--- src/rtl/fetch.sv ---
// Instruction-fetch stage of the 16-bit WISC pipeline: owns the PC, drives a
// variable-latency request/ready instruction memory and the IF/ID register.
module fetch #(
    parameter logic [15:0] RESET_PC = 16'h0000,
    parameter logic [4:0]  HALT_OP  = 5'b00000
) (
    input  logic        clk,
    input  logic        rst,
    input  logic        stall,
    input  logic        redirect_en,
    input  logic [15:0] redirect_pc,
    output logic        imem_req,
    output logic [15:0] imem_addr,
    input  logic [15:0] imem_rdata,
    input  logic        imem_ready,
    output logic [15:0] instr,
    output logic [15:0] pc_plus2,
    output logic        fetch_valid,
    output logic        halted,
    output logic        err
);

    typedef enum logic [1:0] {
        S_RUN,
        S_WAIT,
        S_DISCARD,
        S_HALTED
    } state_t;

    state_t      state_q;
    logic [15:0] pc_q;
    logic [15:0] instr_q;
    logic [15:0] pc_plus2_q;
    logic        fetch_valid_q;
    logic        halted_q;
    logic        err_q;
    logic [15:0] skid_q;
    logic        skid_vld_q;

    logic [15:0] pc_inc_d;
    logic [15:0] cap_word_d;
    logic        cap_halt_d;

    // A word parked in the skid register takes precedence over the memory bus.
    always_comb begin
        pc_inc_d   = pc_q + 16'd2;
        cap_word_d = skid_vld_q ? skid_q : imem_rdata;
        cap_halt_d = (cap_word_d[15:11] == HALT_OP);
    end

    assign imem_req    = ((state_q == S_RUN) && !stall && !skid_vld_q) ||
                         (state_q == S_WAIT) || (state_q == S_DISCARD);
    assign imem_addr   = pc_q;
    assign instr       = instr_q;
    assign pc_plus2    = pc_plus2_q;
    assign fetch_valid = fetch_valid_q;
    assign halted      = halted_q;
    assign err         = err_q;

    always_ff @(posedge clk) begin
        if (rst) begin
            state_q       <= S_RUN;
            pc_q          <= RESET_PC;
            instr_q       <= 16'h0800;
            pc_plus2_q    <= 16'h0000;
            fetch_valid_q <= 1'b0;
            halted_q      <= 1'b0;
            err_q         <= 1'b0;
            skid_vld_q    <= 1'b0;
        end else if (redirect_en && !err_q) begin
            pc_q          <= redirect_pc;
            fetch_valid_q <= 1'b0;
            skid_vld_q    <= 1'b0;
            if (redirect_pc[0]) begin
                err_q    <= 1'b1;
                halted_q <= 1'b1;
                state_q  <= S_HALTED;
            end else begin
                halted_q <= 1'b0;
                // A request still in flight belongs to the old path.
                if ((state_q == S_WAIT || state_q == S_DISCARD) && !imem_ready)
                    state_q <= S_DISCARD;
                else
                    state_q <= S_RUN;
            end
        end else begin
            case (state_q)
                S_RUN: begin
                    if (!stall) begin
                        if (skid_vld_q || imem_ready) begin
                            skid_vld_q    <= 1'b0;
                            instr_q       <= cap_word_d;
                            pc_plus2_q    <= pc_inc_d;
                            fetch_valid_q <= 1'b1;
                            if (cap_halt_d) begin
                                state_q  <= S_HALTED;
                                halted_q <= 1'b1;
                            end else begin
                                pc_q <= pc_inc_d;
                            end
                        end else begin
                            state_q       <= S_WAIT;
                            fetch_valid_q <= 1'b0;
                        end
                    end
                end
                S_WAIT: begin
                    if (imem_ready) begin
                        if (stall) begin
                            skid_q     <= imem_rdata;
                            skid_vld_q <= 1'b1;
                            state_q    <= S_RUN;
                        end else begin
                            instr_q       <= cap_word_d;
                            pc_plus2_q    <= pc_inc_d;
                            fetch_valid_q <= 1'b1;
                            if (cap_halt_d) begin
                                state_q  <= S_HALTED;
                                halted_q <= 1'b1;
                            end else begin
                                state_q <= S_RUN;
                                pc_q    <= pc_inc_d;
                            end
                        end
                    end else if (!stall) begin
                        fetch_valid_q <= 1'b0;
                    end
                end
                S_DISCARD: begin
                    if (imem_ready)
                        state_q <= S_RUN;
                end
                default: begin
                    if (!stall)
                        fetch_valid_q <= 1'b0;
                end
            endcase
        end
    end

endmodule

--- config.mk ---
export PLATFORM = asap7
export DESIGN_NAME = fetch
export DESIGN_NICKNAME = d
export VERILOG_FILES = /design/src/rtl/fetch.sv
export SDC_FILE = /design/constraint.sdc
export NUM_CORES = 1
export LEC_CHECK = 0
export BUFFER_PORTS_ARGS = -buffer_cell BUFx4_ASAP7_75t_R
export CORE_MARGIN = 2.5
export CORE_UTILIZATION = 30
export CORNER = BC
export DETAILED_ROUTE_END_ITERATION = 7
export PLACE_DENSITY_LB_ADDON = 0.05
export SLEW_MARGIN = 20
export SYNTH_ARGS = -nofsm -noshare
export SYNTH_HDL_FRONTEND = slang
export SYNTH_SLANG_ARGS = --single-unit
--- constraint.sdc ---
# times in ps, capacitances in fF
create_clock -name clk -period 200 [get_ports clk]
set_input_delay 10 -clock clk [delete_from_list [all_inputs] [get_ports clk]]
set_output_delay 10 -clock clk [all_outputs]
set_load 5 [all_outputs]
* Word level (Yosys, flattened, before mapping)
Cells that the tools add are included.
** Cells by class
- $add $sub $neg :: 1
- Equal/unequal tests :: 14
- Mux-type cells :: 48
- Reductions and logical operators :: 25
- Bitwise gates (word level) :: 3
** Operators by type and width (count)
- $mux W16 :: 15
- $pmux W16 S2 :: 3
- $mux W2 :: 10
- $reduce_and A5 Y1 :: 4
- $add A16 B2 Y16 const B :: 1
- $mux W1 :: 16
- $ne A3 B2 Y1 const B :: 4
- $ne A2 B2 Y1 const B :: 4
- $pmux W2 S3 :: 1
- $reduce_and A6 Y1 :: 1
- $logic_not A5 Y1 :: 1
- $logic_and A1 B1 Y1 :: 4
- $logic_not A1 Y1 :: 4
- $logic_or A1 B1 Y1 :: 4
- $ne A4 B4 Y1 const B :: 1
- $pmux W1 S2 :: 2
- $reduce_bool A4 Y1 :: 1
- $ne A3 B1 Y1 const B :: 1
- $ne A3 B3 Y1 const B :: 1
- $not A1 Y1 :: 3
- $pmux W1 S3 :: 1
- $reduce_and A3 Y1 :: 1
- $reduce_bool A3 Y1 :: 1
- $eq A2 B1 Y1 const B :: 1
- 6 further kinds :: 6
** Storage, ports and cells
- Logic and storage cells :: 100
- Register bits :: 70
- Input bits :: 37
- Output and inout bits :: 52

* Logic depth before layout (Yosys ltp)
Gate-level depths: netlist of run 1.
- Depth after elaboration :: 7
- Depth in mapped cells :: 8
- Gate-level depth less buffers :: 6

* Least setup slack after synthesis of run 1
OpenSTA, ideal clock, no wires.
- Path kind :: register -> register
- Start :: register pc_q[4], in the netlist imem_addr[4]
- End :: register pc_q[15], in the netlist imem_addr[15]
- Arrival :: 213.2 ps
- Path slack :: -28.5 ps
- Path buffers :: 0
- Period minus slack after synthesis :: 228.5 ps
- Cell stages (with the launch flop) :: 7
- Data required time :: 184.8 ps
- Setup time :: 15.2 ps
- Path through :: DFFHQNx1 -> OR5x2 -> OR3x2 -> OR4x2 -> NOR2x1 -> XNOR2x1 -> OA211x2
** On the way
- Longest elaborated chain between the ends :: 6
- Elaborated cells between the ends (all ways) :: 8
- Those cells by class :: add/sub (1); mux (7)
** RTL lines
- start: declaration :: RTL line 31 : logic [15:0] pc_q;
- start signal: assignment :: RTL line 71 : pc_q <= redirect_pc;
- start signal: assignment :: RTL line 99 : pc_q <= pc_inc_d;
- start signal: assignment :: RTL line 122 : pc_q <= pc_inc_d;
- $add A16 B2 Y16 * :: RTL line 46 : pc_inc_d = pc_q + 16'd2;
- $mux W16 * :: RTL line 95, 117
- $mux W16, on equally long branches :: RTL line 109, 90
- $mux W16, on equally long branches :: RTL line 108, 89
- $pmux W16 S2 * :: RTL line 87 : case (state_q)
- $mux W16 * :: RTL line 70 : end else if (redirect_en && !err_q) begin
Every way passes the cells marked *; elsewhere a longest branch is shown, timed or not. The select of a mux whose other input is x is not followed.
A chain may end at the register's enable or synchronous reset.

* Worst setup path in the final report of run 1
- Start :: register pc_q[5], in the netlist imem_addr[5]
- End :: register pc_q[15], in the netlist imem_addr[15]
Same word-level chain as after synthesis.

==> results of run 1 <==
[synth_stat cells]
cell and instances:
DFFHQNx1 70, INVx1 66, AO21x1 37, OA211x2 37, NAND2x1 32, BUFx2 25
NOR2x1 21, OA21x2 21, AND2x2 16, AOI211x1 15, OR3x1 13, AOI21x1 12
XNOR2x2 9, AO32x1 8, AND3x1 7, AND4x1 3, OAI21x1 3, AO221x1 2
OR2x2 2, OR2x4 2, OR3x4 2, OR4x1 2, XNOR2x1 2, BUFx3 1
INVx2 1, OR3x2 1, OR4x2 1, OR5x1 1, OR5x2 1
[logic make-up after synthesis]
group                  Yosys count  synth area share [%]
buffers and inverters           93                 9.375
flip-flops                      70                 39.41
AND/OR/NAND/NOR                104                 18.22
XOR/XNOR                        11                 3.463
AO/OA/AOI/OAI                  135                 29.53
[per-layer routing]
metal | track usage, % | vias up
M1 | - | 1709
M2 | 11.59 | 2228
M3 | 9.479 | 182
M4 | 2.218 | 63
M5 | 2.414 | 0
M6 | 0 | 0
M7 | 0 | -
[sequential cells by signal, summed over array words and instances (netlist names)]
register,cells
fetch_valid,1
halted,1
state_q,2
skid_q,16
pc_plus2,16
imem_addr,16
instr,16
skid_vld_q,1
err,1
[layout make-up]
type / count / area (um^2) / share of cell area, %
Clock inverter: 1 / 0.07290 / 0.1031
Inverter: 67 / 2.945 / 4.165
Multi-Input combinational cell: 250 / 26.59 / 37.61
Clock buffer: 15 / 1.997 / 2.825
Timing Repair Buffer: 173 / 15.94 / 22.54
Sequential cell: 70 / 20.43 / 28.89
Tap cell: 94 / 2.741 / 3.876
[through the flow]
| stage | std cells | worst slack, ps | cell area (um^2) | power [uW] |
|---|---|---|---|---|
| finish | 670 | -1.832 | 70.71 | 1823 |
| global route | 670 | -7.135 | 70.71 | 1886 |
| floorplan | 413 | -27.02 | 52.11 | 1210 |
| global placement | 603 | -5.913 | 64.78 | 1363 |
| CTS | 663 | -1.933 | 70.09 | 1828 |
| detailed placement | 603 | -6.305 | 64.78 | 1365 |
[timing repair]
item | 4_1_cts | 5_1_grt
setup endpoints to repair | 4 | 8
resized for setup | 1 | 2
hold endpoints to repair | 40 | 2
pin swaps | 1 | 3
setup buffers | 0 | 5
hold buffers | 44 | 2
[power groups by stage]
| stage | combinational, uW | clock, uW | sequential [uW] |
|---|---|---|---|
| after floorplan | 414 | 0 | 796 |
| after global placement | 566 | 0 | 796 |
| after detailed placement | 568 | 0 | 797 |
| after CTS | 590 | 459 | 778 |
| after global routing | 626 | 476 | 784 |
| final | 596 | 449 | 778 |
[path summary, 6_finish.rpt]
path,cells after the start,end,slack (ps)
worst max-delay path,6,imem_addr[15],-2
worst min-delay path,4,imem_addr[1],3
worst max register to register,6,imem_addr[15],-2
worst min register to register,1,pc_plus2[5],36
[tightest hold or removal path, delay by kind of cell]
family                 cells  cell delay, ps
buffers and inverters      1              15
AOI/OAI and AO/OA          3              37
==> impl_metrics.env, run 1 <==
export IMPL_cts_root_buf="BUFx4"
export IMPL_setup_worst_path_class="reg2reg"
export IMPL_grt_max_degree=31
export IMPL_pwr_density_cell_mw_per_mm2=25780
export IMPL_drive_gt1_share_pct=49.31
export IMPL_grtUsageTotal_pct=5.235
export IMPL_maxSlewViolCount=0
export IMPL_wl_m2_um=602
export IMPL_combPwrFrac_pct=32.7
export IMPL_hold_viol_final=0
export IMPL_ant_nets=0
export IMPL_top_layer_used="M5"
export IMPL_synth_top_cell_area_share_pct=39.41
export IMPL_layout_commonest_cell="BUFx4"
export IMPL_intPower_uw=1282
export IMPL_tightest_slew_ps=74.58
export IMPL_min_period_ps=201.8
export IMPL_cpPeakStageDelay_ps=41
export IMPL_power_net_switching_uw=541.2
export IMPL_antenna_cells=0
export IMPL_die_height_um=18.14
export IMPL_r2r_start="imem_addr[5]"
export IMPL_vias=4182
export IMPL_initial_utilization_pct=31.23
export IMPL_cts_buffers=9
export IMPL_row_count=47
export IMPL_grt_pass1_vias=4049
export IMPL_postLayoutCoreUtil_pct=42.64
export IMPL_path_cells="OR5x2 -> OR3x2 -> OR4x2 -> NOR2x1 -> XNOR2x1 -> OA211x2"
export IMPL_clock_latency_ps=47
export IMPL_avgRoutedWirePerCell_um=2.087
export IMPL_maxSlewHeadroom_pct=76.69
export IMPL_worst_hold_slack_ps=3.234
export IMPL_gp_congestion=0.5392
export IMPL_setup_viol=2
export IMPL_switching_share_pct=29.69
export IMPL_ys_seq_area_share_pct=39.41
export IMPL_vdd_ir_drop_max_mv=5.306
export IMPL_htree_levels=3
export IMPL_path_delay_family="simple AND/OR/NAND/NOR gates"
export IMPL_routed_wl_um=1398
export IMPL_seq_power_share_pct=42.7
export IMPL_synth_top_cell_by_area="DFFHQNx1"
export IMPL_clock_fmax_mhz=4955
export IMPL_drtPass1Iterations=3
export IMPL_io_buffers=88
export IMPL_critPathLaunch="imem_addr[5]"
export IMPL_worst_slack_ps=-1.832
export IMPL_min_delay_start="redirect_pc[1]"
export IMPL_ios=89
export IMPL_cts_max_path_buffers=2
export IMPL_ys_warn_count=1
export IMPL_outcome="finished with violations"
export IMPL_worstPathArrival_ps=241
export IMPL_core_area_um2=165.8
export IMPL_cts_tree="done"
export IMPL_required_ps=239
export IMPL_rsz0062_at_grt="yes"
export IMPL_synth_distinct_cells=29
export IMPL_clk_pin_slew_ps=17
export IMPL_cp_max_fo=3
export IMPL_slowest_stage="OR5x2"
export IMPL_yosys_top_cells_area="DFFHQNx1, OA211x2, AO21x1"
export IMPL_hpwlAfterDp_um=1063
export IMPL_worst_path_buf_inv=0
export IMPL_syn_inst=413
export IMPL_finalSetupTns_ps=-3.531
export IMPL_cts_sinks=70
export IMPL_die_w_um=18.14
export IMPL_grt_pass1_wl_um=2144
export IMPL_drcViolationCount=0
export IMPL_via_per_inst=6.242
export IMPL_fin_nets=608
export IMPL_syn_num_nets=450
export IMPL_syn_area_um2=51.79
export IMPL_area_growth_pct=36.54
export IMPL_fillerInstances=903
export IMPL_synth_seq_cells=70
export IMPL_hp_class="in2reg"
export IMPL_routed_wl_m3_um=605
export IMPL_wl_m4_um=106
export IMPL_leakagePower_uw=0.04576
export IMPL_syn_area_per_cell_um2=0.1254
export IMPL_violations="negative setup slack"
export IMPL_final_cell_mix="BUFx4, DFFHQNx1, INVx1"
export IMPL_critPathLaunchType="flop"
export IMPL_clock_skew_ps=2.525
export IMPL_die_area_um2=329.0
export IMPL_power_frac_clock_pct=24.7
export IMPL_cp_end_kind="flop"
export IMPL_gr_total_overflow=0
export IMPL_drt_iter0_markers=67
export IMPL_cap_violations=0
export IMPL_period_share_pct=100.9
Note: power is estimated with default switching activity, not from simulation.
==> inputs of run 2 (changes only) <==
--- a/config.mk
+++ b/config.mk
@@ -5,12 +5,14 @@
 export SDC_FILE = /design/constraint.sdc
 export NUM_CORES = 1
 export LEC_CHECK = 0
+export ABC_AREA = 1
 export BUFFER_PORTS_ARGS = -buffer_cell BUFx4_ASAP7_75t_R
 export CORE_MARGIN = 2.5
 export CORE_UTILIZATION = 30
 export CORNER = BC
 export DETAILED_ROUTE_END_ITERATION = 7
 export PLACE_DENSITY_LB_ADDON = 0.05
+export SKIP_CTS_REPAIR_TIMING = 1
 export SLEW_MARGIN = 20
 export SYNTH_ARGS = -nofsm -noshare
 export SYNTH_HDL_FRONTEND = slang
==> run 2 against run 1 <==
  * The flow now finishes without violations
  * Register-to-register slack improved by 9 ps
  * Sequential cell count stayed put
  * Global-route usage is 0.30 points lower
  * Worst hold slack got worse by 0.84 ps
  * Sequential share of layout area shrank 0.75 points
  * Combinational power shrank 4.4%
  * Critical path type unchanged
==> impl_metrics.env, run 2 <==
export IMPL_outcome="complete, no violations"
export IMPL_finalSetupTns_ps=0
export IMPL_power_net_switching_uw=553.4
export IMPL_pwr_density_cell_mw_per_mm2=23830
export IMPL_drive_gt1_share_pct=45.72
export IMPL_fin_nets=640
export IMPL_cap_violations=0
export IMPL_hold_viol_final=0
export IMPL_ys_flop_type="DFFHQNx1"
export IMPL_final_area_um2=72.59
export IMPL_syn_inst=437
export IMPL_synth_distinct_cells=28
export IMPL_layout_commonest_cell="BUFx4"
export IMPL_die_w_um=18.36
export IMPL_cts_buffers=9
export IMPL_min_delay_start="redirect_pc[9]"
export IMPL_r2r_start="skid_vld_q"
export IMPL_hpwlAfterDp_um=1064
export IMPL_busiest_layer="M2"
export IMPL_core_area_um2=172.2
export IMPL_io_buffers=88
export IMPL_intPower_uw=1176
export IMPL_ios=89
export IMPL_grtUsageTotal_pct=4.932
export IMPL_maxSlewHeadroom_pct=82.09
export IMPL_ant_nets=0
export IMPL_critPathLaunchType="flop"
export IMPL_worstPathArrival_ps=230
export IMPL_switching_share_pct=32.00
export IMPL_clk_pin_slew_ps=18
export IMPL_yosys_top_cells_area="DFFHQNx1, OA21x2, AO21x1"
export IMPL_hold_end="imem_addr[9]"
export IMPL_synth_top_cell_by_area="DFFHQNx1"
export IMPL_gp_congestion=0.5308
export IMPL_cts_sinks=70
export IMPL_vdd_ir_drop_max_mv=4.464
export IMPL_syn_num_nets=474
export IMPL_via_per_inst=5.909
export IMPL_ys_warn_count=1
export IMPL_yosysMostFrequentCell="DFFHQNx1"
export IMPL_syn_area_per_cell_um2=0.1226
export IMPL_initial_utilization_pct=31.12
export IMPL_final_cell_mix="BUFx4, DFFHQNx1, INVx1"
export IMPL_grt_use_m3_pct=8.926
export IMPL_ys_seq_area_share_pct=38.10
export IMPL_avgRoutedWirePerCell_um=2.007
export IMPL_min_period_ps=193.3
export IMPL_vias=4160
export IMPL_drcViolationCount=0
export IMPL_rsz0062_at_grt="yes"
export IMPL_die_height_um=18.36
export IMPL_required_ps=237
export IMPL_clock_latency_ps=47
export IMPL_cts_root_buf="BUFx4"
export IMPL_maxSlewViolCount=0
export IMPL_die_area_um2=337.2
export IMPL_r2r_cells=10
export IMPL_leakagePower_uw=0.04551
export IMPL_syn_area_um2=53.58
export IMPL_drtPass1Iterations=2
export IMPL_clock_fmax_mhz=5173
export IMPL_netlist_top_cells_count="DFFHQNx1, INVx1, AO21x1"
export IMPL_synth_seq_cells=70
export IMPL_routed_wl_m3_um=627
export IMPL_row_count=48
export IMPL_hp_class="in2reg"
export IMPL_seq_power_share_pct=44.7
export IMPL_clock_skew_ps=3.009
export IMPL_min_path_cells=5
export IMPL_cp_max_fo=10
export IMPL_combPwrFrac_pct=33.0
export IMPL_cts_tree="done"
export IMPL_cts_max_path_buffers=2
export IMPL_placed_area_um2=66.62
export IMPL_htree_levels=3
export IMPL_postLayoutCoreUtil_pct=42.17
export IMPL_power_frac_clock_pct=22.3
export IMPL_reg2reg_to="imem_addr[12]"
export IMPL_use_m2_pct=10.39
export IMPL_grtUsagem4_pct=2.127
export IMPL_routed_wl_um=1413
export IMPL_grt_pass1_wl_um=2074
export IMPL_grt_pass1_vias=3867
export IMPL_grt_max_degree=31
export IMPL_gr_total_overflow=0
export IMPL_setup_worst_path_class="reg2reg"
export IMPL_cp_end_kind="flop"
export IMPL_synth_top_cell_area_share_pct=38.10
export IMPL_postSynth_asyncResetShare_pct=0
export IMPL_drt_iter0_markers=56
export IMPL_antenna_cells=0
export IMPL_area_growth_pct=35.48
export IMPL_wl_m4_um=93
export IMPL_wl_m2_um=589
export IMPL_tightest_slew_ps=57.32
export IMPL_ff2ff_setup_slack_ps=7
export IMPL_setup_viol=0
export IMPL_period_share_pct=96.66
[run 2: power by group through the flow]
stage	Sequential, uW	Clock, uW	Combinational (uW)
CTS	773	394	550
finish	773	387	570
detailed placement	793	0	548
global placement	793	0	547
global route	778	411	599
floorplan	790	0	402
[run 2: metal layers]
metal | share of wire, % | vias up
M7 | 0 | -
M4 | 6.6 | 69
M3 | 44 | 157
M1 | - | 1739
M2 | 42 | 2195
M5 | 7.2 | 0
M6 | 0 | 0
[run 2: kinds of logic after synthesis]
group / count (synthesis) / synth area share [%]
AOI/OAI and AO/OA: 166 / 31.97
and+or+nand+nor: 98 / 17.17
buffers and inverters: 94 / 10.07
DFF: 70 / 38.10
xor gates and xnor gates: 9 / 2.694
[run 2: area by class of cell]
| type | instances | area [um^2] |
|---|---|---|
| tap | 96 | 2.799 |
| multi-input combinational | 274 | 27.86 |
| clock buffer | 14 | 1.575 |
| timing repair buffer | 180 | 16.72 |
| sequential | 70 | 20.43 |
| clock inverter | 2 | 0.1458 |
| inverter | 68 | 3.062 |
| fill | 942 | 99.57 |
[run 2: worst max path at each step]
stage                     from             to  slack, ps
floorplan           skid_vld_q   imem_addr[8]        0.7
global placement    skid_vld_q  imem_addr[14]          4
detailed placement  skid_vld_q  imem_addr[12]        0.4
CTS                 skid_vld_q  imem_addr[12]        0.9
global route        skid_vld_q   imem_addr[5]         -2
finish              skid_vld_q  imem_addr[12]          7
[run 2: worst max-delay path, cell delays in order, from the launching register on]
cell,delay [ps]
DFFHQNx1,42
BUFx6f,21
AND2x2,18
NOR2x1,11
NAND3x1,12
NOR2x2,12
INVx2,6
AOI21x1,18
BUFx6f,22
NAND2x1,10
AOI21x1,8
[run 2: stage by stage]
step	setup slack (ps)	total power, uW	std cells	hold slack, ps
finish	6.688	1730	704	2.393
global route	-1.677	1788	704	0.1525
CTS	0.9407	1717	648	-21.68
detailed placement	0.3825	1341	632	31.84
global placement	3.530	1340	632	31.82
floorplan	0.6510	1192	437	13.58
==> inputs of run 3 (changes only) <==
--- a/config.mk
+++ b/config.mk
@@ -5,7 +5,6 @@
 export SDC_FILE = /design/constraint.sdc
 export NUM_CORES = 1
 export LEC_CHECK = 0
-export ABC_AREA = 1
 export BUFFER_PORTS_ARGS = -buffer_cell BUFx4_ASAP7_75t_R
 export CORE_MARGIN = 2.5
 export CORE_UTILIZATION = 30
@@ -13,7 +12,6 @@
 export DETAILED_ROUTE_END_ITERATION = 7
 export PLACE_DENSITY_LB_ADDON = 0.05
 export SKIP_CTS_REPAIR_TIMING = 1
-export SLEW_MARGIN = 20
 export SYNTH_ARGS = -nofsm -noshare
 export SYNTH_HDL_FRONTEND = slang
 export SYNTH_SLANG_ARGS = --single-unit
==> run 3 against run 2 <==
  * The run now ends with negative setup slack unresolved
  * Sequential power increased by 0.6%
  * Largest power group unchanged
  * Via count increased by 1.1%
  * Sequential share of layout area increased by 0.74 points
  * Register-to-register slack got worse by 9 ps
  * First-iteration DRC count increased by 18%
  * Sequential cell count unchanged
  * Critical path type unchanged
  * Fmax decreased by 4.2%
==> impl_metrics.env, run 3 (synthesis results as in run 1) <==
export IMPL_vdd_ir_drop_max_mv=5.389
export IMPL_grt_max_degree=31
export IMPL_routed_wl_um=1405
export IMPL_worst_slack_ps=-1.826
export IMPL_min_delay_start="redirect_pc[1]"
export IMPL_leakagePower_uw=0.04580
export IMPL_hold_end="imem_addr[1]"
export IMPL_drive_gt1_share_pct=49.31
export IMPL_layout_commonest_cell="BUFx4"
export IMPL_worstPathArrival_ps=241
export IMPL_die_w_um=18.14
export IMPL_clk_pin_slew_ps=16
export IMPL_avgRoutedWirePerCell_um=2.097
export IMPL_busiest_layer="M2"
export IMPL_critPathLaunchType="flop"
export IMPL_dp_cells=603
export IMPL_area_growth_pct=36.60
export IMPL_cts_max_path_buffers=2
export IMPL_setup_viol=2
export IMPL_hp_class="in2reg"
export IMPL_hpwlAfterDp_um=1063
export IMPL_cap_violations=0
export IMPL_cts_root_buf="BUFx4"
export IMPL_clock_latency_ps=47
export IMPL_drt_iter0_markers=66
export IMPL_grt_use_m3_pct=8.821
export IMPL_gr_total_overflow=0
export IMPL_placed_area_um2=64.78
export IMPL_ant_nets=0
export IMPL_reg2reg_to="imem_addr[15]"
export IMPL_fin_nets=608
export IMPL_cp_max_fo=3
export IMPL_r2r_start="imem_addr[5]"
export IMPL_cts_buffers=9
export IMPL_hold_viol_final=0
export IMPL_core_area_um2=165.8
export IMPL_violations="negative setup slack"
export IMPL_grtUsageTotal_pct=5.137
export IMPL_clock_skew_ps=2.541
export IMPL_postLayoutCoreUtil_pct=42.66
export IMPL_antenna_cells=0
export IMPL_ff2ff_setup_slack_ps=-2
export IMPL_min_path_cells=4
export IMPL_required_ps=239
export IMPL_row_count=47
export IMPL_io_buffers=88
export IMPL_die_height_um=18.14
export IMPL_maxSlewViolCount=0
export IMPL_grtUsagem4_pct=2.494
export IMPL_cp_end_kind="flop"
export IMPL_cts_sinks=70
export IMPL_maxSlewHeadroom_pct=74.83
export IMPL_final_area_um2=70.74
export IMPL_clock_fmax_mhz=4955
export IMPL_use_m2_pct=11.08
export IMPL_grt_pass1_wl_um=2079
export IMPL_period_share_pct=100.9
export IMPL_rsz0062_at_grt="yes"
export IMPL_ios=89
export IMPL_min_period_ps=201.8
export IMPL_vias=4206
export IMPL_grt_pass1_vias=3828
export IMPL_drtPass1Iterations=4
export IMPL_instances_no_fill=670
export IMPL_pwr_density_cell_mw_per_mm2=25770
export IMPL_total_power_uw=1823
export IMPL_drcViolationCount=0
export IMPL_cts_tree="done"
export IMPL_via_per_inst=6.278
export IMPL_setup_worst_path_class="reg2reg"
export IMPL_outcome="finished with violations"
export IMPL_htree_levels=3
export IMPL_fillerInstances=900
export IMPL_tightest_slew_ps=80.53
export IMPL_gp_congestion=0.5392
export IMPL_final_cell_mix="BUFx4, DFFHQNx1, INVx1"
export IMPL_initial_utilization_pct=31.23
export IMPL_die_area_um2=329.0
export IMPL_r2r_cells=6
-- run 3: cell count changes in the layout (fill, tap and decap cells not counted), moves of 13 or more --
cell	delta
AOI211x1	+15
NAND2x1	+16
AO21x1	-19
AOI21x1	-24
NOR2x1	-34
OA21x2	-28
OAI21x1	-17
OR3x1	+13
OA211x2	+36
-- run 3: worst max path at each step --
| stage | to | startpoint | slack [ps] | cells past startpoint |
|---|---|---|---|---|
| 5_1_grt | pc_plus2[15] | imem_addr[5] | -7 | 6 |
| 3_3_place_gp | pc_plus2[15] | imem_addr[5] | -6 | 6 |
| 2_1_floorplan | imem_addr[15] | imem_addr[1] | -27 | 6 |
| 4_1_cts | imem_addr[15] | imem_addr[5] | -4 | 6 |
| 6_report | imem_addr[15] | imem_addr[5] | -2 | 6 |
| 3_5_place_dp | imem_addr[15] | imem_addr[5] | -6 | 6 |
-- run 3: worst max-delay path: stages (launching register included) --
cell and delay (ps):
DFFHQNx1 39, OR5x2 41, OR3x2 27, OR4x2 34
NOR2x1 13, XNOR2x1 18, OA211x2 21
-- run 3: cell type report --
| type | instances | area [um^2] | area share [%] |
|---|---|---|---|
| clock buffers | 15 | 1.997 | 2.824 |
| clock inverters | 1 | 0.07290 | 0.1031 |
| inverters | 67 | 2.945 | 4.163 |
| well taps | 94 | 2.741 | 3.875 |
| flip-flops and latches | 70 | 20.43 | 28.87 |
| repair buffers | 173 | 15.97 | 22.57 |
| multi-input cells | 250 | 26.59 | 37.59 |
-- run 3: power breakdown --
part / total (uW) / internal (uW) / switching, uW
Combinational: 597 / 321 / 275
Clock: 449 / 256 / 192
Sequential: 778 / 704 / 73.7
Total: 1820 / 1280 / 541
-- run 3: per-stage QoR --
step | setup TNS (ps) | worst slack (ps) | hold slack (ps)
3_5_place_dp | -16.89 | -6.305 | 32.02
3_3_place_gp | -15.63 | -5.913 | 32.00
5_1_grt | -22.83 | -7.135 | 0.6277
6_report | -3.513 | -1.826 | 3.606
4_1_cts | -9.263 | -3.587 | -21.42
2_1_floorplan | -111.3 | -27.02 | 13.58
-- run 3: routing by layer --
layer	routed length (um)	vias to the layer above
M1	-	1709
M2	588	2250
M3	605	188
M4	120	59
M5	90	0
M6	0	0
M7	0	-
